This design was run with a modified .lib file in place of the original IHP SG13G2 PDK's. Gate delays, capacitances and power were changed (see the excerpt below), so these are not the results of the original IHP SG13G2. The PDK's .lef, .gds and wire RC files are unchanged.

<file path="config.mk">
export PLATFORM = ihp-sg13g2
export DESIGN_NAME = mem_readout_ctrl
export DESIGN_NICKNAME = d
export VERILOG_FILES = /design/src/rtl/mem_readout_ctrl.sv
export SDC_FILE = /design/constraint.sdc
export NUM_CORES = 1
export LEC_CHECK = 0
export BUFFER_PORTS_ARGS = -buffer_cell sg13g2_buf_2
export CAP_MARGIN = 20
export CELL_PAD_IN_SITES_DETAIL_PLACEMENT = 1
export CELL_PAD_IN_SITES_GLOBAL_PLACEMENT = 1
export CORE_UTILIZATION = 40
export CTS_CLUSTER_SIZE = 7
export DETAILED_ROUTE_END_ITERATION = 7
export LIB_FILES = /design/modified/sg13g2_stdcell_typ_1p20V_25C.lib
export PLACE_DENSITY_LB_ADDON = 0.1
export SYNTH_ARGS = -nofsm -noshare
export SYNTH_HDL_FRONTEND = slang
export SYNTH_SLANG_ARGS = --single-unit
</file>
<file path="constraint.sdc">
create_clock -name clk -period 8.2 [get_ports clk]
set_input_delay 1.64 -clock clk [delete_from_list [all_inputs] [get_ports clk]]
set_output_delay 1.64 -clock clk [all_outputs]
set_load 0.03 [all_outputs]
</file>
<file path="src/rtl/mem_readout_ctrl.sv">
// Capture-RAM readout: streams nwrite*ntrigger words over valid/ready, then pulses done/wr_clear.
// Optional macro READOUT_HEADER_EN prefixes the stream with a {nwrite, ntrigger} header word.
module mem_readout_ctrl #(
    parameter int ADDR_W = 16,
    parameter int DATA_W = 16
) (
    input  logic              clk,
    input  logic              rst,
    input  logic              start,
    input  logic [7:0]        nwrite,
    input  logic [7:0]        ntrigger,
    output logic              rd_en,
    output logic [ADDR_W-1:0] raddr,
    input  logic [DATA_W-1:0] rdata,
    output logic [DATA_W-1:0] out_data,
    output logic              out_valid,
    input  logic              out_ready,
    output logic              out_last,
    output logic              busy,
    output logic              done,
    output logic              wr_clear
);
    typedef enum logic [1:0] {IDLE, READ, DRAIN, FIN} state_t;

    state_t            state_q, state_d;
    logic [15:0]       total_q, total_d;
    logic [15:0]       issued_q, issued_d;
    logic [ADDR_W-1:0] raddr_q, raddr_d;
    logic              inflight_q, inflight_d;
    logic              inflight_last_q, inflight_last_d;
    logic [DATA_W-1:0] fifo_data_q [2];
    logic [DATA_W-1:0] fifo_data_d [2];
    logic              fifo_last_q [2];
    logic              fifo_last_d [2];
    logic              rd_ptr_q, rd_ptr_d;
    logic              wr_ptr_q, wr_ptr_d;
    logic [1:0]        cnt_q, cnt_d;
    logic              done_q, done_d;

    logic              start_ok, pop, push, push_last, rd_fire;
    logic [DATA_W-1:0] push_data;
    logic [15:0]       product;
    logic [1:0]        occ_after_pop, occ_sum;

    assign product = 16'(nwrite) * 16'(ntrigger);

    always_comb begin
        state_d         = state_q;
        total_d         = total_q;
        issued_d        = issued_q;
        raddr_d         = raddr_q;
        push            = inflight_q;
        push_data       = rdata;
        push_last       = inflight_last_q;
        pop             = (cnt_q != 2'd0) && out_ready;
        start_ok        = start && (state_q == IDLE) && !done_q;
        // A word popped this cycle frees its slot, so reads can stream at full rate
        occ_after_pop   = cnt_q - {1'b0, pop};
        occ_sum         = occ_after_pop + {1'b0, inflight_q};
        rd_fire         = (state_q == READ) && (issued_q != total_q) &&
                          (cnt_q != 2'd2) && (occ_sum < 2'd2);
        inflight_d      = rd_fire;
        inflight_last_d = rd_fire && (issued_q == total_q - 16'd1);
        done_d          = (state_q == FIN);

        unique case (state_q)
            IDLE: begin
                if (start_ok) begin
                    total_d  = product;
                    issued_d = '0;
                    raddr_d  = '0;
`ifdef READOUT_HEADER_EN
                    push      = 1'b1;
                    push_data = DATA_W'({nwrite, ntrigger});
                    push_last = (product == 16'd0);
                    state_d   = (product == 16'd0) ? DRAIN : READ;
`else
                    state_d   = (product == 16'd0) ? FIN : READ;
`endif
                end
            end
            READ: begin
                if (rd_fire) begin
                    issued_d = issued_q + 16'd1;
                    raddr_d  = raddr_q + ADDR_W'(1);
                    if (issued_q + 16'd1 == total_q) state_d = DRAIN;
                end
            end
            DRAIN: begin
                if (cnt_q == 2'd0 && !inflight_q) state_d = FIN;
            end
            FIN:     state_d = IDLE;
            default: state_d = IDLE;
        endcase

        fifo_data_d = fifo_data_q;
        fifo_last_d = fifo_last_q;
        wr_ptr_d    = wr_ptr_q;
        rd_ptr_d    = rd_ptr_q;
        if (push) begin
            fifo_data_d[wr_ptr_q] = push_data;
            fifo_last_d[wr_ptr_q] = push_last;
            wr_ptr_d              = !wr_ptr_q;
        end
        if (pop) rd_ptr_d = !rd_ptr_q;
        cnt_d = cnt_q + {1'b0, push} - {1'b0, pop};
    end

    always_ff @(posedge clk) begin
        if (rst) begin
            state_q         <= IDLE;
            total_q         <= '0;
            issued_q        <= '0;
            raddr_q         <= '0;
            inflight_q      <= 1'b0;
            inflight_last_q <= 1'b0;
            fifo_data_q[0]  <= '0;
            fifo_data_q[1]  <= '0;
            fifo_last_q[0]  <= 1'b0;
            fifo_last_q[1]  <= 1'b0;
            rd_ptr_q        <= 1'b0;
            wr_ptr_q        <= 1'b0;
            cnt_q           <= '0;
            done_q          <= 1'b0;
        end else begin
            state_q         <= state_d;
            total_q         <= total_d;
            issued_q        <= issued_d;
            raddr_q         <= raddr_d;
            inflight_q      <= inflight_d;
            inflight_last_q <= inflight_last_d;
            fifo_data_q     <= fifo_data_d;
            fifo_last_q     <= fifo_last_d;
            rd_ptr_q        <= rd_ptr_d;
            wr_ptr_q        <= wr_ptr_d;
            cnt_q           <= cnt_d;
            done_q          <= done_d;
        end
    end

    assign rd_en     = rd_fire;
    assign raddr     = raddr_q;
    assign out_valid = (cnt_q != 2'd0);
    assign out_data  = out_valid ? fifo_data_q[rd_ptr_q] : '0;
    assign out_last  = out_valid && fifo_last_q[rd_ptr_q];
    // busy stays up through the done cycle so a back-to-back start is not taken early
    assign busy      = (state_q != IDLE) || done_q;
    assign done      = done_q;
    assign wr_clear  = done_q;
endmodule

</file>
<file path="ihp-sg13g2_excerpts/config.mk">
# Some lines of ihp-sg13g2/config.mk
# The design's config.mk overrides what is set with ?=.
export DONT_USE_CELLS += \
sg13g2_lgcp_1 \
sg13g2_sighold \
sg13g2_slgcp_1 \
sg13g2_dfrbp_2
export MIN_ROUTING_LAYER    ?= Metal2
export MAX_ROUTING_LAYER    ?= Metal5
</file>
<file path="ihp-sg13g2_excerpts/tech.lef">
# Some lines of ihp-sg13g2/lef/sg13g2_tech.lef
LAYER Metal1
  TYPE ROUTING ;
  DIRECTION HORIZONTAL ;
  PITCH 0.42 ;
  WIDTH 0.16 ;
END Metal1
LAYER Metal2
  TYPE ROUTING ;
  DIRECTION VERTICAL ;
  PITCH 0.48 ;
  WIDTH 0.20 ;
END Metal2
LAYER Metal3
  TYPE ROUTING ;
  DIRECTION HORIZONTAL ;
  PITCH 0.42 ;
  WIDTH 0.20 ;
END Metal3
LAYER Metal4
  TYPE ROUTING ;
  DIRECTION VERTICAL ;
  PITCH 0.48 ;
  WIDTH 0.20 ;
END Metal4
LAYER Metal5
  TYPE ROUTING ;
  DIRECTION HORIZONTAL ;
  PITCH 0.42 ;
  WIDTH 0.20 ;
END Metal5
# Some lines of ihp-sg13g2/lef/sg13g2_stdcell.lef
SITE CoreSite
  CLASS CORE ;
  SIZE 0.48 BY 3.78 ;
END CoreSite
</file>
<file path="ihp-sg13g2_excerpts/setRC.tcl">
# Some lines of ihp-sg13g2/setRC.tcl
# Resistance in kohm and capacitance in pF, per um of wire. Final timing uses extracted values instead.
set_layer_rc -layer Metal2 -resistance 2.53519E-03 -capacitance 1.69121E-04
set_layer_rc -layer Metal3 -resistance 1.54329E-03 -capacitance 1.82832E-04
set_layer_rc -layer Metal4 -resistance 6.31424E-04 -capacitance 1.66454E-04
set_layer_rc -layer Metal5 -resistance 6.84051E-04 -capacitance 8.57431E-05
set_wire_rc -signal -resistance 2.07259E-03 -capacitance 1.73072E-04
set_wire_rc -clock -resistance 2.48603E-03 -capacitance 1.44812E-04
</file>
<file path="ihp-sg13g2_excerpts/modified/cells.lib">
/* modified .lib (not the original values) */
/* Excerpt of the modified library that the flow read. Cells: for some kinds of gate, the type with
   the most total area after synthesis (run 1). It also covers part of the worst setup path after
   layout (run 1). Delay tables are given for some arcs of that path, cut to the rows and columns
   near its slews and loads. Where several tables fit an arc's edges, the slowest sets its delay;
   tables that set no delay on this path are left out. Further tables are examples, with their first
   few index points only. Other cells, attributes and tables are omitted. */
/* /design/modified/sg13g2_stdcell_typ_1p20V_25C.lib (modified) */
library (sg13g2_stdcell_typ_1p20V_25C) {
  delay_model : table_lookup;
  capacitive_load_unit (1,pf);
  leakage_power_unit : "1pW";
  time_unit : "1ns";
  voltage_unit : "1V";
  input_threshold_pct_fall : 50;
  input_threshold_pct_rise : 50;
  nom_voltage : 1.2;
  output_threshold_pct_fall : 50;
  output_threshold_pct_rise : 50;
  slew_lower_threshold_pct_fall : 20;
  slew_lower_threshold_pct_rise : 20;
  slew_upper_threshold_pct_fall : 80;
  slew_upper_threshold_pct_rise : 80;
  power_lut_template (POWER_7x7ds1) {
    variable_1 : input_transition_time;
    variable_2 : total_output_net_capacitance;
  }
  lu_table_template (TIMING_DELAY_7x7ds1) {
    variable_1 : input_net_transition;
    variable_2 : total_output_net_capacitance;
  }
  power_lut_template (passive_POWER_7x1ds1) {
    variable_1 : input_transition_time;
  }
  cell (sg13g2_a21oi_1) {
    area : 9.072;
    cell_leakage_power : 163.702;
    pin (Y) {
      direction : "output";
      function : "!((A1*A2)+B1)";
    }
    pin (A1) {
      direction : "input";
      capacitance : 0.00379754;
    }
    pin (A2) {
      direction : "input";
      capacitance : 0.00384236;
    }
    pin (B1) {
      direction : "input";
      capacitance : 0.00362665;
    }
  }
  cell (sg13g2_a221oi_1) {
    area : 14.5152;
    pin (Y) {
      direction : "output";
      function : "!((A1*A2)+(B1*B2)+C1)";
      timing () {
        related_pin : "B2";
        timing_sense : negative_unate;
        timing_type : combinational;
        when : "(A1 * !A2 * B1 * !C1)";
        cell_rise (TIMING_DELAY_7x7ds1) {
          index_1 ("0.174, 0.3294");
          index_2 ("0.001, 0.0234");
          values ( \
            "0.151189, 0.349767", \
            "0.182457, 0.399349" \
          );
        }
      }
    }
    pin (A1) {
      direction : "input";
      capacitance : 0.00373785;
    }
    pin (A2) {
      direction : "input";
      capacitance : 0.00378311;
    }
    pin (B1) {
      direction : "input";
      capacitance : 0.00368491;
    }
    pin (B2) {
      direction : "input";
      capacitance : 0.00380594;
    }
    pin (C1) {
      direction : "input";
      capacitance : 0.00359843;
    }
  }
  cell (sg13g2_and2_1) {
    area : 9.072;
    cell_leakage_power : 97.7031;
    pin (X) {
      direction : "output";
      function : "(A*B)";
    }
    pin (A) {
      direction : "input";
      capacitance : 0.00348331;
    }
    pin (B) {
      direction : "input";
      capacitance : 0.00347448;
    }
  }
  cell (sg13g2_and3_1) {
    area : 12.7008;
    pin (X) {
      direction : "output";
      function : "(A*B*C)";
      timing () {
        related_pin : "A";
        timing_sense : positive_unate;
        timing_type : combinational;
        cell_rise (TIMING_DELAY_7x7ds1) {
          index_1 ("0.3294, 0.6408");
          index_2 ("0.001, 0.0234");
          values ( \
            "0.280173, 0.405724", \
            "0.354878, 0.49216" \
          );
        }
      }
    }
    pin (A) {
      direction : "input";
      capacitance : 0.00347394;
    }
    pin (B) {
      direction : "input";
      capacitance : 0.00344474;
    }
    pin (C) {
      direction : "input";
      capacitance : 0.0034558;
    }
  }
  cell (sg13g2_buf_1) {
    area : 7.2576;
    cell_leakage_power : 78.3251;
    pin (X) {
      direction : "output";
      function : "A";
      timing () {
        related_pin : "A";
        timing_sense : positive_unate;
        timing_type : combinational;
        cell_rise (TIMING_DELAY_7x7ds1) {
          index_1 ("0.0186, 0.0966");
          index_2 ("0.039, 0.0648");
          values ( \
            "0.139824, 0.203121", \
            "0.16973, 0.232927" \
          );
        }
      }
    }
    pin (A) {
      direction : "input";
      capacitance : 0.00298767;
    }
  }
  cell (sg13g2_dfrbpq_1) {
    area : 48.9888;
    cell_leakage_power : 413.518;
    pin (Q) {
      direction : "output";
      function : "IQ";
      timing () {
        related_pin : "CLK";
        timing_sense : non_unate;
        timing_type : rising_edge;
        cell_rise (TIMING_DELAY_7x7ds1) {
          index_1 ("0.0186, 0.0966, 0.174");
          index_2 ("0.001, 0.0234, 0.039");
          values ( \
            "0.164128, 0.232634, 0.278116", \
            "0.203577, 0.272687, 0.318291", \
            "0.23053, 0.299513, 0.345105" \
          );
        }
      }
    }
    pin (CLK) {
      direction : "input";
      capacitance : 0.00282507;
      internal_power () {
        rise_power (passive_POWER_7x1ds1) {
          index_1 ("0.0186, 0.0966, 0.174");
          values ( \
            "0.0159074, 0.0153511, 0.0153891" \
          );
        }
      }
    }
    pin (D) {
      direction : "input";
      capacitance : 0.00144801;
    }
    pin (RESET_B) {
      direction : "input";
      capacitance : 0.00518839;
    }
    ff (IQ,IQN) {
      clear : "RESET_B'";
      clocked_on : "CLK";
      next_state : "D";
    }
  }
  cell (sg13g2_inv_1) {
    area : 5.4432;
    cell_leakage_power : 40.322;
    pin (Y) {
      direction : "output";
      function : "!(A)";
      timing () {
        related_pin : "A";
        timing_sense : negative_unate;
        timing_type : combinational;
        cell_rise (TIMING_DELAY_7x7ds1) {
          index_1 ("0.0186, 0.0966");
          index_2 ("0.001, 0.0234, 0.039");
          values ( \
            "0.0318753, 0.13159, 0.198612", \
            "0.0617418, 0.197437, 0.26713" \
          );
        }
      }
    }
    pin (A) {
      direction : "input";
      capacitance : 0.00349829;
    }
  }
  cell (sg13g2_mux2_1) {
    area : 18.144;
    cell_leakage_power : 268.51;
    pin (X) {
      direction : "output";
      function : "(!S*A0)+(S*A1)";
      timing () {
        related_pin : "A0";
        timing_sense : positive_unate;
        timing_type : combinational;
        cell_rise (TIMING_DELAY_7x7ds1) {
          index_1 ("0.0186, 0.0966");
          index_2 ("0.001, 0.0234");
          values ( \
            "0.0909821, 0.172309", \
            "0.13188, 0.213591" \
          );
        }
      }
    }
    pin (A0) {
      direction : "input";
      capacitance : 0.00330885;
    }
    pin (A1) {
      direction : "input";
      capacitance : 0.00343269;
    }
    pin (S) {
      direction : "input";
      capacitance : 0.00600987;
    }
  }
  cell (sg13g2_nand2_1) {
    area : 7.2576;
    cell_leakage_power : 86.9328;
    pin (Y) {
      direction : "output";
      function : "!(A*B)";
      timing () {
        related_pin : "B";
        timing_sense : negative_unate;
        timing_type : combinational;
        cell_fall (TIMING_DELAY_7x7ds1) {
          index_1 ("0.174, 0.3294, 0.6408");
          index_2 ("0.001, 0.0234");
          values ( \
            "0.0673138, 0.178687", \
            "0.0840231, 0.225303", \
            "0.10622, 0.297838" \
          );
        }
      }
      internal_power () {
        related_pin : "B";
        rise_power (POWER_7x7ds1) {
          index_1 ("0.0186, 0.0966");
          index_2 ("0.001, 0.0234");
          values ( \
            "0.00197569, 0.00212513", \
            "0.00182118, 0.00198725" \
          );
        }
      }
    }
    pin (A) {
      direction : "input";
      capacitance : 0.00334768;
    }
    pin (B) {
      direction : "input";
      capacitance : 0.00345462;
    }
  }
  cell (sg13g2_nor2_1) {
    area : 7.2576;
    cell_leakage_power : 77.1189;
    pin (Y) {
      direction : "output";
      function : "!(A+B)";
      timing () {
        related_pin : "B";
        timing_sense : negative_unate;
        timing_type : combinational;
        cell_fall (TIMING_DELAY_7x7ds1) {
          index_1 ("0.0966, 0.174, 0.3294");
          index_2 ("0.001, 0.0234");
          values ( \
            "0.0539956, 0.149726", \
            "0.0681795, 0.192696", \
            "0.0860865, 0.256949" \
          );
        }
      }
    }
    pin (A) {
      direction : "input";
      capacitance : 0.00425695;
    }
    pin (B) {
      direction : "input";
      capacitance : 0.00408668;
    }
  }
  cell (sg13g2_o21ai_1) {
    area : 9.072;
    cell_leakage_power : 144.37;
    pin (Y) {
      direction : "output";
      function : "!((A1+A2)*B1)";
      timing () {
        related_pin : "A2";
        timing_sense : negative_unate;
        timing_type : combinational;
        cell_fall (TIMING_DELAY_7x7ds1) {
          index_1 ("0.0966, 0.174, 0.3294");
          index_2 ("0.001, 0.0234");
          values ( \
            "0.060063, 0.161991", \
            "0.0722604, 0.189746", \
            "0.0866897, 0.234441" \
          );
        }
      }
    }
    pin (A1) {
      direction : "input";
      capacitance : 0.00340527;
    }
    pin (A2) {
      direction : "input";
      capacitance : 0.00337401;
    }
    pin (B1) {
      direction : "input";
      capacitance : 0.00324173;
    }
  }
  cell (sg13g2_or2_1) {
    area : 9.072;
    cell_leakage_power : 145.917;
    pin (X) {
      direction : "output";
      function : "(A+B)";
      timing () {
        related_pin : "A";
        timing_sense : positive_unate;
        timing_type : combinational;
        cell_rise (TIMING_DELAY_7x7ds1) {
          index_1 ("0.0186, 0.0966, 0.174");
          index_2 ("0.001, 0.0234");
          values ( \
            "0.079477, 0.172501", \
            "0.131878, 0.225639", \
            "0.165671, 0.260658" \
          );
        }
      }
    }
    pin (A) {
      direction : "input";
      capacitance : 0.00259219;
    }
    pin (B) {
      direction : "input";
      capacitance : 0.00241198;
    }
  }
  cell (sg13g2_tiehi) {
    area : 7.2576;
    cell_leakage_power : 45.2916;
    pin (L_HI) {
      direction : "output";
      function : "1";
    }
  }
  cell (sg13g2_xnor2_1) {
    area : 14.5152;
    cell_leakage_power : 251.249;
    pin (Y) {
      direction : "output";
      function : "!(A^B)";
      timing () {
        related_pin : "B";
        timing_sense : non_unate;
        timing_type : combinational;
        cell_rise (TIMING_DELAY_7x7ds1) {
          index_1 ("0.0186, 0.0966, 0.174, 0.3294, 0.6408");
          index_2 ("0.001, 0.0234, 0.039, 0.0648");
          values ( \
            "0.0782524, 0.299149, 0.448587, 0.695303", \
            "0.125229, 0.35893, 0.50885, 0.755761", \
            "0.154691, 0.415825, 0.567353, 0.81429", \
            "0.194565, 0.515427, 0.680942, 0.934829", \
            "0.248723, 0.668095, 0.870343, 1.15798" \
          );
        }
      }
      internal_power () {
        related_pin : "B";
        rise_power (POWER_7x7ds1) {
          index_1 ("0.0186, 0.0966");
          index_2 ("0.001, 0.0234");
          values ( \
            "0.00867058, 0.00863454", \
            "0.00830304, 0.00847488" \
          );
        }
      }
    }
    pin (A) {
      direction : "input";
      capacitance : 0.00781429;
    }
    pin (B) {
      direction : "input";
      capacitance : 0.00707275;
    }
  }
}
</file>
Results with the modified .lib:
Use of the excerpt's cells after synthesis (run 1)
{"cell_type": "dfrbpq_1", "count": 91, "area_um2": 4458.0}
{"cell_type": "nand2_1", "count": 211, "area_um2": 1531.4}
{"cell_type": "xnor2_1", "count": 87, "area_um2": 1262.8}
{"cell_type": "a21oi_1", "count": 116, "area_um2": 1052.4}
{"cell_type": "nor2_1", "count": 99, "area_um2": 718.5}
{"cell_type": "o21ai_1", "count": 62, "area_um2": 562.5}
{"cell_type": "buf_1", "count": 76, "area_um2": 551.6}
{"cell_type": "and2_1", "count": 34, "area_um2": 308.4}
{"cell_type": "and3_1", "count": 15, "area_um2": 190.5}
{"cell_type": "a221oi_1", "count": 13, "area_um2": 188.7}
{"cell_type": "mux2_1", "count": 8, "area_um2": 145.2}
{"cell_type": "inv_1", "count": 26, "area_um2": 141.5}
{"cell_type": "or2_1", "count": 12, "area_um2": 108.9}
{"cell_type": "tiehi", "count": 1, "area_um2": 7.3}
{"cell_type": "types not in the excerpt (15)", "count": 252, "area_um2": 2784.3}
{"cell_type": "total", "count": 1103, "area_um2": 14011.9}

Cell delays on the worst setup path of the routed design (run 1)
Extracted parasitics: loads include the wires, and delays are computed at the effective capacitance, not at the whole load.
{"block": "layout_launch", "path_type": "in2reg", "port_arrival_ns": 1.6400}
{"cell_type": "buf_2", "arc": "A to X", "edges": "rise to rise", "input_wire_delay_ns": 0.0000, "input_transition_ns": 0.0001, "fanout": 7, "output_load_pF": 0.0387, "arc_delay_ns": 0.0919, "out_arrival_ns": 1.7319}
{"cell_type": "buf_1", "arc": "A to X", "edges": "rise to rise", "input_wire_delay_ns": 0.0005, "input_transition_ns": 0.0769, "fanout": 8, "output_load_pF": 0.0510, "arc_delay_ns": 0.1908, "out_arrival_ns": 1.9232}
{"cell_type": "nand2_1", "arc": "B to Y", "edges": "rise to fall", "input_wire_delay_ns": 0.0014, "input_transition_ns": 0.1869, "fanout": 2, "output_load_pF": 0.0122, "arc_delay_ns": 0.1258, "out_arrival_ns": 2.0504}
{"cell_type": "xnor2_1", "arc": "B to Y", "edges": "fall to rise", "input_wire_delay_ns": 0.0000, "input_transition_ns": 0.0892, "fanout": 1, "output_load_pF": 0.0095, "arc_delay_ns": 0.2088, "out_arrival_ns": 2.2593}
{"cell_type": "xnor2_1", "arc": "B to Y", "edges": "rise to rise", "input_wire_delay_ns": 0.0001, "input_transition_ns": 0.1852, "fanout": 5, "output_load_pF": 0.0280, "arc_delay_ns": 0.4676, "out_arrival_ns": 2.7270}
{"cell_type": "xnor2_1", "arc": "B to Y", "edges": "rise to rise", "input_wire_delay_ns": 0.0002, "input_transition_ns": 0.4348, "fanout": 5, "output_load_pF": 0.0254, "arc_delay_ns": 0.5898, "out_arrival_ns": 3.3169}
{"cell_type": "and3_1", "arc": "A to X", "edges": "rise to rise", "input_wire_delay_ns": 0.0005, "input_transition_ns": 0.4865, "fanout": 3, "output_load_pF": 0.0147, "arc_delay_ns": 0.3983, "out_arrival_ns": 3.7157}
{"cell_type": "nor2_1", "arc": "B to Y", "edges": "rise to fall", "input_wire_delay_ns": 0.0001, "input_transition_ns": 0.1330, "fanout": 2, "output_load_pF": 0.0131, "arc_delay_ns": 0.1195, "out_arrival_ns": 3.8353}
{"cell_type": "xnor2_1", "arc": "A to Y", "edges": "fall to fall", "input_wire_delay_ns": 0.0001, "input_transition_ns": 0.1008, "fanout": 3, "output_load_pF": 0.0254, "arc_delay_ns": 0.3533, "out_arrival_ns": 4.1887}
{"cell_type": "a221oi_1", "arc": "B2 to Y", "edges": "fall to rise", "input_wire_delay_ns": 0.0008, "input_transition_ns": 0.2824, "fanout": 4, "output_load_pF": 0.0180, "arc_delay_ns": 0.3336, "out_arrival_ns": 4.5230}
{"cell_type": "o21ai_1", "arc": "A2 to Y", "edges": "rise to fall", "input_wire_delay_ns": 0.0001, "input_transition_ns": 0.2852, "fanout": 4, "output_load_pF": 0.0196, "arc_delay_ns": 0.1978, "out_arrival_ns": 4.7209}
{"cell_type": "o21ai_1", "arc": "A2 to Y", "edges": "fall to rise", "input_wire_delay_ns": 0.0004, "input_transition_ns": 0.1645, "fanout": 3, "output_load_pF": 0.0225, "arc_delay_ns": 0.2644, "out_arrival_ns": 4.9858}
{"cell_type": "a21oi_2", "arc": "A1 to Y", "edges": "rise to fall", "input_wire_delay_ns": 0.0002, "input_transition_ns": 0.2480, "fanout": 2, "output_load_pF": 0.0132, "arc_delay_ns": 0.1260, "out_arrival_ns": 5.1120}
{"cell_type": "o21ai_1", "arc": "A2 to Y", "edges": "fall to rise", "input_wire_delay_ns": 0.0001, "input_transition_ns": 0.0873, "fanout": 3, "output_load_pF": 0.0151, "arc_delay_ns": 0.1794, "out_arrival_ns": 5.2915}
{"cell_type": "a22oi_1", "arc": "A1 to Y", "edges": "rise to fall", "input_wire_delay_ns": 0.0001, "input_transition_ns": 0.1738, "fanout": 1, "output_load_pF": 0.0098, "arc_delay_ns": 0.1386, "out_arrival_ns": 5.4303}
{"cell_type": "xor2_1", "arc": "B to X", "edges": "fall to rise", "input_wire_delay_ns": 0.0001, "input_transition_ns": 0.1347, "fanout": 2, "output_load_pF": 0.0100, "arc_delay_ns": 0.2356, "out_arrival_ns": 5.6660}
{"cell_type": "a21o_1", "arc": "A1 to X", "edges": "rise to rise", "input_wire_delay_ns": 0.0001, "input_transition_ns": 0.2272, "fanout": 1, "output_load_pF": 0.0034, "arc_delay_ns": 0.1563, "out_arrival_ns": 5.8224}
{"block": "layout_capture", "arrival_ns": 5.8224, "required_ns": 8.3705, "slack_ns": 2.5481}

Results with the modified .lib:
==> results of run 1 <==
[per-stage QoR]
stage	util (%)	cell area (sq um)	cells	hold slack, ns
6_report	46.2	16000	1269	0.308
5_1_grt	46.2	16000	1269	0.327
4_1_cts	46.2	16000	1269	0.310
3_5_place_dp	43.9	15200	1247	0.302
3_3_place_gp	43.9	15200	1247	0.298
2_1_floorplan	-	14700	1193	0.284
[sequential cells by signal, indices dropped and copies added (netlist names)]
register,flops
cnt_q,2
done,1
fifo_data_q,32
fifo_last_q,2
inflight_last_q,1
inflight_q,1
issued_q,16
raddr,16
rd_ptr_q,1
state_q,2
total_q,16
wr_ptr_q,1
[cells in the mapped netlist (all sizes together)]
cell type  number  area, sq um
a221oi         13          189
nand2b         49          445
tiehi           1         7.26
nor3           26          236
and3           15          191
o21ai          62          562
nor4            5         54.4
inv            26          142
nor2b          19          172
buf            77          566
and4            6         87.1
dfrbpq         91         4460
a21oi         117         1070
or3             5         63.5
xnor2          87         1260
mux2            8          145
nand3b         10          127
and2           34          308
a22oi          20          217
nor2           99          719
a21o           18          229
xor2           49          711
nand4          12          131
or2            12          109
nand2         212         1540
nand3          30          272
[power groups by stage]
| stage | clock, W | sequential [W] | combinational (W) |
|---|---|---|---|
| after CTS | 0.000492 | 0.000942 | 0.000460 |
| after global routing | 0.000509 | 0.000945 | 0.000508 |
| final | 0.000483 | 0.000942 | 0.000457 |
| after global placement | 0 | 0.000949 | 0.000451 |
| after detailed placement | 0 | 0.000950 | 0.000459 |
| after floorplan | 0 | 0.000943 | 0.000374 |
[worst max-delay path: cells and delay by family]
family,cells,cell delay [ns]
xor+xnor,5,1.86
compound gates,7,1.40
simple gates,3,0.65
buf+inv,2,0.28
[cells in the final DEF, fill, tap and decap left out, drive strengths merged, types with 13 or more instances in the layout]
master,netlist,final
nand2,212,212
buf,77,153
a21oi,117,117
nor2,99,99
dfrbpq,91,91
tiehi,1,91
xnor2,87,87
o21ai,62,62
nand2b,49,49
xor2,49,49
and2,34,34
nand3,30,30
inv,26,26
nor3,26,26
a22oi,20,20
nor2b,19,19
a21o,18,18
and3,15,15
a221oi,13,13
[final cells by class]
cell class	count	area, sq um
Clock buffer	22	786
Tie cell	91	660
Multi-Input combinational cell	908	8840
Inverter	26	142
Fill cell	2590	18600
Timing Repair Buffer	131	1080
Sequential cell	91	4460
[routing by layer]
layer / vias up / track usage [%] / wire length, microns
Metal4: 0 / 0 / 421
Metal1: 3969 / - / -
Metal2: 3296 / 19.7 / 16000
Metal3: 58 / 12.7 / 12600
Metal5: - / 0 / 0
[cell families (layout without fill, tap and decap cells)]
family	after synthesis	in the layout	synth area share, %
mux	8	8	1.04
simple gates	534	534	31.8
other cells	1	91	0.0518
flops	91	91	31.8
compound gates	230	230	16.2
xor+xnor	136	136	14.1
buf+inv	103	179	5.05
[how the worst max path moves through the flow]
stage	startpoint	end	slack, ns	cells after the start
detailed placement	ntrigger[4]	state_q[1]$_SDFFE_PP0P_	2.24	17
global route	ntrigger[4]	state_q[1]$_SDFFE_PP0P_	2.07	17
floorplan	nwrite[4]	state_q[1]$_SDFFE_PP0P_	2.83	16
CTS	ntrigger[4]	state_q[1]$_SDFFE_PP0P_	2.55	17
finish	ntrigger[4]	state_q[1]$_SDFFE_PP0P_	2.55	17
global placement	ntrigger[4]	state_q[1]$_SDFFE_PP0P_	2.43	17
==> Flow_metrics.wiki, run 1 <==
{| class="wikitable"
! Metric !! Value
|-
| Detailed-route wire length per cell || approximately 23 microns
|-
| Total congestion overflow || 0
|-
| DRT Wirelength || 29000 microns
|-
| Clock network latency to the later pin of the worst-skew pair || around 0.30 ns
|-
| Hold Path Cell Cnt || 2
|-
| Cell-internal power || 0.00143 W
|-
| Slowest cell on the critical path || sg13g2_xnor2_1
|-
| Num ports || 74
|-
| Share of power burned in the clock network || 25.7%
|-
| Fraction of layout cells with a size suffix above 1 || 7.25%
|-
| Fin. Hold Viols || 0
|-
| Distinct cells, synth || 29
|-
| Number of buffers inserted during clock tree synthesis || 17
|-
| Critical register-to-register path startpoint || issued_q[13]$_SDFFE_PP0P_
|-
| Final-report setup violation count || 0
|-
| Initial Util || approximately 40%
|-
| Worst clock skew on the final layout || just under 0.009 ns
|-
| Count of buffers added by post-CTS timing repair for setup || 0
|-
| CTS Sinks || 91
|-
| TritonCTS clock tree || done
|-
| Most used cell, CP || sg13g2_xnor2_1
|-
| Transition at the pin with the smallest max-transition slack || 0.771 ns
|-
| FP Rows || 49
|-
| Max_slew headroom || 69.3%
|-
| Fmax achieved || 0.177 GHz
|-
| Total number of nets in the final design || 1302
|-
| Part of the Yosys area used for sequential elements || about a third
|-
| Hold Startpoint || fifo_data_q[21]$_SDFFE_PP0P_
|-
| Via density || 5.77
|-
| Post-route worst setup slack || 2.55 ns
|-
| Sequential share of power || 50.1%
|-
| Max FO, Critical Path || 8
|-
| Total Neg Setup Slack || 0 ns
|-
| CTS clock-pin slew for the worst setup and hold paths || 0.03 ns
|-
| Cells traversed along the worst timing path || buf_2, buf_1, nand2_1, xnor2_1, xnor2_1, xnor2_1, and3_1, nor2_1, xnor2_1, a221oi_1, o21ai_1, o21ai_1, a21oi_2, o21ai_1, a22oi_1, xor2_1, a21o_1
|-
| Worst reg-to-reg path cell count || 15
|-
| Worst Hold Path EP || fifo_data_q[21]$_SDFFE_PP0P_
|-
| Netlist area before placement || roughly 14000 sq um
|-
| Net Switching || 0.000455 W
|-
| Critical path's largest stage delay || 0.59 ns
|-
| Count of max-cap constraint violations || 0
|-
| Die outline width || 222 microns
|-
| Total vias in the final route || 7323
|-
| R2r endpoint || raddr[15]$_SDFFE_PP0P_
|-
| Max-fanout violation count || 1
|-
| Synthesized area per cell || 12.7 sq um
|-
| Ys Warns || 1
|-
| Crit path launch type || input port
|-
| Data arrival time of the critical path || 5.82 ns
|-
| Total number of tap cells || 0
|-
| Initial antenna violation count || 0
|-
| DRC violation total after the first TritonRoute iteration || roughly 300
|-
| Final Max Slew Viols || 0
|-
| Hold buffer count at CTS || 0
|-
| Total global-route track usage || ~7.9%
|-
| Maximum clock path buffer count || 2
|-
| Min Clock Period, post-route || approximately 5.7 ns
|-
| Die Footprint || roughly 49000 sq um
|-
| Max rail drop VDD || 2.09 mV
|-
| Maximum number of pins on one net before global-route repair || 17
|-
| Yosys reg bits || 91
|-
| Violations in the final reports || fanout limit
|-
| Path type of the worst min-delay path || reg -> reg
|-
| Placeable Area || ~35000 sq um
|-
| Worst setup EP type || flop
|-
| H-tree Lvls || 4
|-
| Post-route DRC || 0
|-
| Power density relative to cell area || between 100 and 150 nW/um^2
|-
| Final weighted congestion of routability-driven global placement || 0.477
|-
| Slack of the worst reg-to-reg path || 3.80 ns
|-
| Post-cts repair resize count || 0
|-
| Place WS || between 2 and 2.5 ns
|-
| Die Y || 222 microns
|-
| First-pass GRT wire length || ~47000 microns
|-
| Required time of the worst setup path || 8.37 ns
|-
| Root buffer cell || sg13g2_buf_8
|-
| Combinational fraction of design power || 24.3%
|-
| PnR Total Power || 0.00188 W
|-
| Port Buffer Count || 73
|-
| DPL Wire Length || 23900 microns
|-
| Type of the worst setup path || in -> reg
|-
| Number of nets still failing antenna checks after routing || 0
|-
| Antenna diode count || 0
|-
| Setup repair after global routing missed its margin || no
|-
| Area added between synthesis and finish || 14.0%
|-
| Result of the run || complete, but fails checks
|-
| Leakage power summed over all cells || 898 nW
|-
| Vias in the first global route || 7837
|-
| Initial DRT Pass Iterations || 4
|-
| Final period utilization || roughly 69%
|-
| Switching Share || around a quarter
|-
| Cells after Synth || 1103
|}
Note: power is estimated with default switching activity, not from simulation.
==> run 2: changes to the inputs <==
Clock period 8.2 ns to 5.3 ns, I/O delays scaled along.
Results with the modified .lib:
==> run 2 against run 1 <==
Net effect: the flow still finishes with violations (fanout limit); final cell count up 0.95%; combinational power grew 58%; sequential power up 55%; register-to-register slack worse by 2.9 ns; global-route usage grew 0.16 points; via count increased by 0.81%; count of clock-buffer cells in the layout is the same; die area unchanged; clock power up 55%; design area is 0.55% higher; first-iteration DRC count increased by 23%; flip-flop and latch count unchanged.
==> Flow_metrics.wiki, run 2 (synthesized netlist as in run 1, its figures left out) <==
{| class="wikitable"
! Metric !! Value
|-
| Via density || 5.76
|-
| DRT Wirelength || approximately 30000 microns
|-
| Cell type group with the largest total delay on the critical path || XOR/XNOR gates
|-
| Maximum number of pins on one net before global-route repair || 17
|-
| Die outline width || ~220 microns
|-
| Total Neg Setup Slack || 0 ns
|-
| Number of buffers and inverters on the critical path || 1
|-
| Fraction of layout cells with a size suffix above 1 || 7.18%
|-
| Violations in the final reports || fanout limit
|-
| Min Clock Period, post-route || 4.85 ns
|-
| CTS clock-pin slew for the worst setup and hold paths || 0.03 ns
|-
| Final-layout fill cell count || 2552
|-
| Vias in the first global route || 7702
|-
| Final Max Slew Viols || 0
|-
| Max_slew headroom || between 70% and 80%
|-
| Slowest cell on the critical path || sg13g2_xnor2_1
|-
| Count of buffers added by post-CTS timing repair for setup || 0
|-
| CTS Sinks || 91
|-
| Setup repair after global routing missed its margin || no
|-
| Transition at the pin with the smallest max-transition slack || 0.580 ns
|-
| Fmax achieved || 0.206 GHz
|-
| Num ports || 74
|-
| Clock network latency to the later pin of the worst-skew pair || 0.29 ns
|-
| Number of nets still failing antenna checks after routing || 0
|-
| Crit path launch type || input port
|-
| First-pass GRT wire length || 47900 microns
|-
| Most frequent cells in the layout || sg13g2_nand2_1 (211), sg13g2_a21oi_1 (116), sg13g2_nor2_1 (99)
|-
| Data arrival time of the critical path || 5.02 ns
|-
| Cells traversed along the worst timing path || buf_2, nand2_1, xor2_1, xnor2_1, xnor2_1, xnor2_1, xnor2_1, xnor2_1, xnor2_1, o21ai_1, o21ai_1, a21oi_2, o21ai_1, a22oi_1, xor2_1, a21o_1
|-
| Antenna diode count || 0
|-
| Max rail drop VDD || 4.43 mV
|-
| Metal3 wire length || approximately 13000 microns
|-
| Metal4 wire len || between 500 and 600 microns
|-
| Required time of the worst setup path || 5.47 ns
|-
| Post-route DRC || 0
|-
| Path type of the worst min-delay path || reg -> reg
|-
| Critical path endpoint || state_q[1]$_SDFFE_PP0P_
|-
| Initial antenna violation count || 0
|-
| Detailed-route wire length per cell || 23.4 microns
|-
| Critical path origin || ntrigger[3]
|-
| Power density relative to cell area || 182 nW/um^2
|-
| Die Y || 222 microns
|-
| Type of the worst setup path || in -> reg
|-
| Most used cell, CP || sg13g2_xnor2_1
|-
| Worst clock skew on the final layout || 0.00843 ns
|-
| Initial Util || 40.5%
|-
| Root buffer cell || sg13g2_buf_8
|-
| Leakage power summed over all cells || 898 nW
|-
| Initial DRT Pass Iterations || 4
|-
| Max FO, Critical Path || 7
|-
| Critical path's largest stage delay || 0.47 ns
|-
| Number of buffers inserted during clock tree synthesis || 17
|-
| Total vias in the final route || 7382
|-
| Layout Cell Area excl Fill || 16100 sq um
|-
| Maximum clock path buffer count || 2
|-
| Metal2 wire length || approximately 17000 microns
|-
| Total number of tap cells || 0
|-
| Hold buffer count at CTS || 0
|-
| Port Buffer Count || 73
|-
| Final-report setup violation count || 0
|-
| Total number of nets in the final design || 1314
|-
| Crit. path cell count || 16
|-
| Most frequent standard cell in the layout excluding fill and tap cells || sg13g2_nand2_1
|-
| Number of flip-flops under the largest register name || 32
|-
| H-tree Lvls || 4
|-
| Post-cts repair resize count || 0
|-
| Worst reg-to-reg path cell count || 15
|-
| Biggest register || fifo_data_q
|-
| Worst setup EP type || flop
|-
| Area added between synthesis and finish || 14.6%
|-
| DPL Wire Length || roughly 25000 microns
|-
| Critical register-to-register path startpoint || issued_q[13]$_SDFFE_PP0P_
|-
| DP Area || 15300 sq um
|-
| FP Rows || 49
|-
| DRC violation total after the first TritonRoute iteration || 378
|-
| Slack of the worst reg-to-reg path || 0.93 ns
|-
| Final weighted congestion of routability-driven global placement || approximately 0.48
|-
| Result of the run || complete, but fails checks
|-
| TritonCTS clock tree || done
|-
| Die Footprint || approximately 49000 sq um
|-
| Fin. Hold Viols || 0
|-
| R2r endpoint || raddr[15]$_SDFFE_PP0P_
|-
| Count of max-cap constraint violations || 0
|-
| Total global-route track usage || 8.09%
|-
| Total congestion overflow || 0
|-
| Final period utilization || 91.5%
|-
| Hold Startpoint || fifo_data_q[22]$_SDFFE_PP0P_
|-
| Max-fanout violation count || 1
|-
| Placeable Area || approximately 35000 sq um
|}
-- run 2: cell types whose count changed in the layout (fill, tap and decap cells not counted) --
cell	delta
sg13g2_buf_1	+12
-- run 2: how the worst min path moves through the flow --
stage | depth (start not counted) | slack, ns | to
2_1_floorplan | 2 | 0.28 | fifo_last_q[0]$_SDFFE_PP0P_
3_3_place_gp | 2 | 0.30 | fifo_data_q[12]$_SDFFE_PP0P_
3_5_place_dp | 2 | 0.30 | fifo_data_q[7]$_SDFFE_PP0P_
4_1_cts | 2 | 0.31 | fifo_data_q[7]$_SDFFE_PP0P_
5_1_grt | 2 | 0.32 | fifo_data_q[7]$_SDFFE_PP0P_
6_report | 2 | 0.31 | fifo_data_q[22]$_SDFFE_PP0P_
-- run 2: power by group --
| group | internal, W | switching [W] |
|---|---|---|
| Sequential | 0.00143 | 0.0000306 |
| Combinational | 0.000280 | 0.000443 |
| Clock | 0.000506 | 0.000242 |
| Total | 0.00221 | 0.000715 |
-- run 2: layer usage --
layer | GRT usage, % | share of wire [%] | vias up
Metal1 | - | - | 4004
Metal2 | 20.6 | 55 | 3297
Metal3 | 12.6 | 43 | 81
Metal4 | 0 | 1.7 | 0
Metal5 | 0 | 0 | -
-- run 2: stage by stage --
step	hold WS, ns	setup WS (ns)	instances	util (%)	power (W)
floorplan	0.284	0.510	1193	-	0.00204
global placement	0.297	0.316	1259	44.2	0.00218
detailed placement	0.302	0.153	1259	44.2	0.00220
CTS	0.310	0.470	1281	46.4	0.00295
global route	0.320	0.0475	1281	46.4	0.00306
finish	0.307	0.451	1281	46.4	0.00293
-- run 2: cell type report --
type	instances	area [sq um]	share of cell area [%]
Inverter	26	142	0.881
Tie cell	91	660	4.11
Sequential cell	91	4460	27.8
Clock buffer	22	786	4.89
Multi-Input combinational cell	908	8840	55.1
Timing Repair Buffer	143	1170	7.29
-- run 2: worst register-to-register path, stage by stage (launching register included) --
cell and delay, ns:
sg13g2_dfrbpq_1 0.28, sg13g2_xor2_1 0.33, sg13g2_nor3_1 0.17, sg13g2_nand4_1 0.07, sg13g2_nor4_1 0.10, sg13g2_a221oi_1 0.29
sg13g2_o21ai_1 0.33, sg13g2_nor2_1 0.37, sg13g2_and4_1 0.42, sg13g2_and2_1 0.27, sg13g2_and4_1 0.41, sg13g2_and4_1 0.41
sg13g2_and3_1 0.34, sg13g2_nand3_1 0.15, sg13g2_xor2_1 0.21, sg13g2_nor2_1 0.08
==> run 3: changes to the inputs <==
Settings changed: GPL_TIMING_DRIVEN set to 0, PLACE_DENSITY set to 0.78, PLACE_DENSITY_LB_ADDON 0.1 to unset.
Results with the modified .lib:
==> run 3 against run 2 <==
Net effect: maximum frequency decreased by 1.1%; wire length is 5.7% higher; the flow still finishes with violations (fanout limit); combinational power rose by 5.0%; first-iteration DRC count shrank 22%; sequential power about the same.
==> Flow_metrics.wiki, run 3 (synthesized netlist as in run 1, its figures left out) <==
{| class="wikitable"
! Metric !! Value
|-
| Die Y || 222 microns
|-
| Port Buffer Count || 62
|-
| DRT Wirelength || 31600 microns
|-
| Violations in the final reports || fanout limit
|-
| CTS clock-pin slew for the worst setup and hold paths || 0.03 ns
|-
| Vias in the first global route || 8148
|-
| Post-route DRC || 0
|-
| Required time of the worst setup path || 5.46 ns
|-
| Antenna diode count || 0
|-
| CTS Sinks || 91
|-
| Most frequent standard cell in the layout excluding fill and tap cells || sg13g2_nand2_1
|-
| Max-fanout violation count || 1
|-
| Die outline width || 222 microns
|-
| Power density relative to cell area || ~180 nW/um^2
|-
| Number of cells in the finished layout apart from fillers || ~1300
|-
| Placeable Area || 34600 sq um
|-
| First-pass GRT wire length || around 51000 microns
|-
| TritonCTS clock tree || done
|-
| Initial antenna violation count || 0
|-
| Number of flip-flops under the largest register name || 32
|-
| Type of the worst setup path || in -> reg
|-
| H-tree Lvls || 4
|-
| Initial Util || 40.5%
|-
| Number of nets still failing antenna checks after routing || 0
|-
| Total Neg Setup Slack || 0 ns
|-
| Total congestion overflow || 0
|-
| Total number of tap cells || 0
|-
| Worst setup EP type || flop
|-
| Maximum number of pins on one net before global-route repair || 17
|-
| Max_slew headroom || 72.0%
|-
| Fmax achieved || between 0.2 and 0.25 GHz
|-
| DP Cell Count || between 1000 and 1500
|-
| DRC violation total after the first TritonRoute iteration || 294
|-
| Worst clock skew on the final layout || 0.0107 ns
|-
| Final Max Slew Viols || 0
|-
| Most frequent cells in the layout || sg13g2_nand2_1 (211), sg13g2_buf_1 (136), sg13g2_a21oi_1 (116)
|-
| Final period utilization || 92.5%
|-
| FP Rows || 49
|-
| Area added between synthesis and finish || 17.6%
|-
| Total global-route track usage || 8.59%
|-
| Result of the run || complete, but fails checks
|-
| Path type of the worst min-delay path || reg -> reg
|-
| Count of max-cap constraint violations || 0
|-
| Detailed-route wire length per cell || about 24 microns
|-
| Max rail drop VDD || just under 8 mV
|-
| Clock network latency to the later pin of the worst-skew pair || 0.30 ns
|-
| Min Clock Period, post-route || between 4 and 5 ns
|-
| Leakage power summed over all cells || between 800 and 900 nW
|-
| Fraction of layout cells with a size suffix above 1 || 6.72%
|-
| Root buffer cell || sg13g2_buf_8
|-
| Setup repair after global routing missed its margin || no
|-
| Post-cts repair resize count || 0
|-
| Crit path launch type || input port
|-
| Num ports || 74
|-
| Total vias in the final route || 7818
|-
| Max FO, Critical Path || 8
|-
| Fin. Hold Viols || 0
|-
| Biggest register || fifo_data_q
|-
| Via density || 5.83
|-
| Worst hold slack across all endpoints || 0.307 ns
|-
| Number of buffers inserted during clock tree synthesis || 17
|-
| DPL Wire Length || 25700 microns
|-
| Data arrival time of the critical path || between 5 and 6 ns
|-
| Total number of nets in the final design || 1373
|-
| Die Footprint || 49400 sq um
|-
| Final-report setup violation count || 0
|-
| Transition at the pin with the smallest max-transition slack || 0.701 ns
|-
| Initial DRT Pass Iterations || 5
|-
| Maximum clock path buffer count || 2
|-
| Final weighted congestion of routability-driven global placement || 0.478
|}
run 3: power breakdown:
group | internal [W] | switching (W)
combinational | 0.000296 | 0.000462
sequential | 0.00143 | 0.0000266
clock | 0.000506 | 0.000242
run 3: worst max-delay path, stage by stage:
cell            delay [ns]
sg13g2_buf_1          0.07
sg13g2_buf_1          0.18
sg13g2_nand2_1        0.15
sg13g2_xnor2_1        0.22
sg13g2_xnor2_1        0.45
sg13g2_xor2_1         0.43
sg13g2_and3_1         0.35
sg13g2_nor2_1         0.10
sg13g2_xnor2_1        0.34
sg13g2_nor2_1         0.36
sg13g2_o21ai_1        0.20
sg13g2_o21ai_1        0.25
sg13g2_a21oi_2        0.12
sg13g2_o21ai_1        0.19
sg13g2_a22oi_1        0.13
sg13g2_xor2_1         0.30
sg13g2_a21o_1         0.18
run 3: per-layer routing:
metal / global-route usage, % / vias up / routed length (microns)
Metal2: 21.7 / 3570 / 17100
Metal5: 0 / - / 0
Metal1: - / 4131 / -
Metal3: 13.5 / 117 / 13700
Metal4: 0 / 0 / 811
run 3: stage by stage:
stage,cell area [sq um],power [W],setup slack [ns],utilization (%)
2_1_floorplan,14700,0.00204,0.510,-
3_3_place_gp,15200,0.00217,-0.0774,44.0
3_5_place_dp,15600,0.00220,-0.179,45.0
4_1_cts,16300,0.00296,0.126,47.3
5_1_grt,16500,0.00308,0.0689,47.7
6_report,16500,0.00296,0.397,47.7
run 3: repair_timing:
action                                 in CTS  in global routing
hold buffers                                0                  0
setup buffers                               0                 17
endpoints found under the hold margin       0                  0
setup endpoints to repair                   0                  4
run 3: path summary, 6_finish.rpt:
kind	start	end	slack, ns	cells past startpoint
hold reg to reg	fifo_data_q[20]$_SDFFE_PP0P_	fifo_data_q[20]$_SDFFE_PP0P_	0.31	2
setup / recovery	ntrigger[2]	state_q[1]$_SDFFE_PP0P_	0.40	17
setup reg to reg	issued_q[13]$_SDFFE_PP0P_	raddr[15]$_SDFFE_PP0P_	0.95	16
hold / removal	fifo_data_q[20]$_SDFFE_PP0P_	fifo_data_q[20]$_SDFFE_PP0P_	0.31	2
run 3: area by class of cell:
class | instances | area [sq um]
sequential | 91 | 4460
buffer | 77 | 566
fill | 2589 | 18100
inverter | 26 | 142
tie | 91 | 660
clock buffer | 22 | 786
timing repair buffer | 125 | 1030
multi-input combinational | 908 | 8840
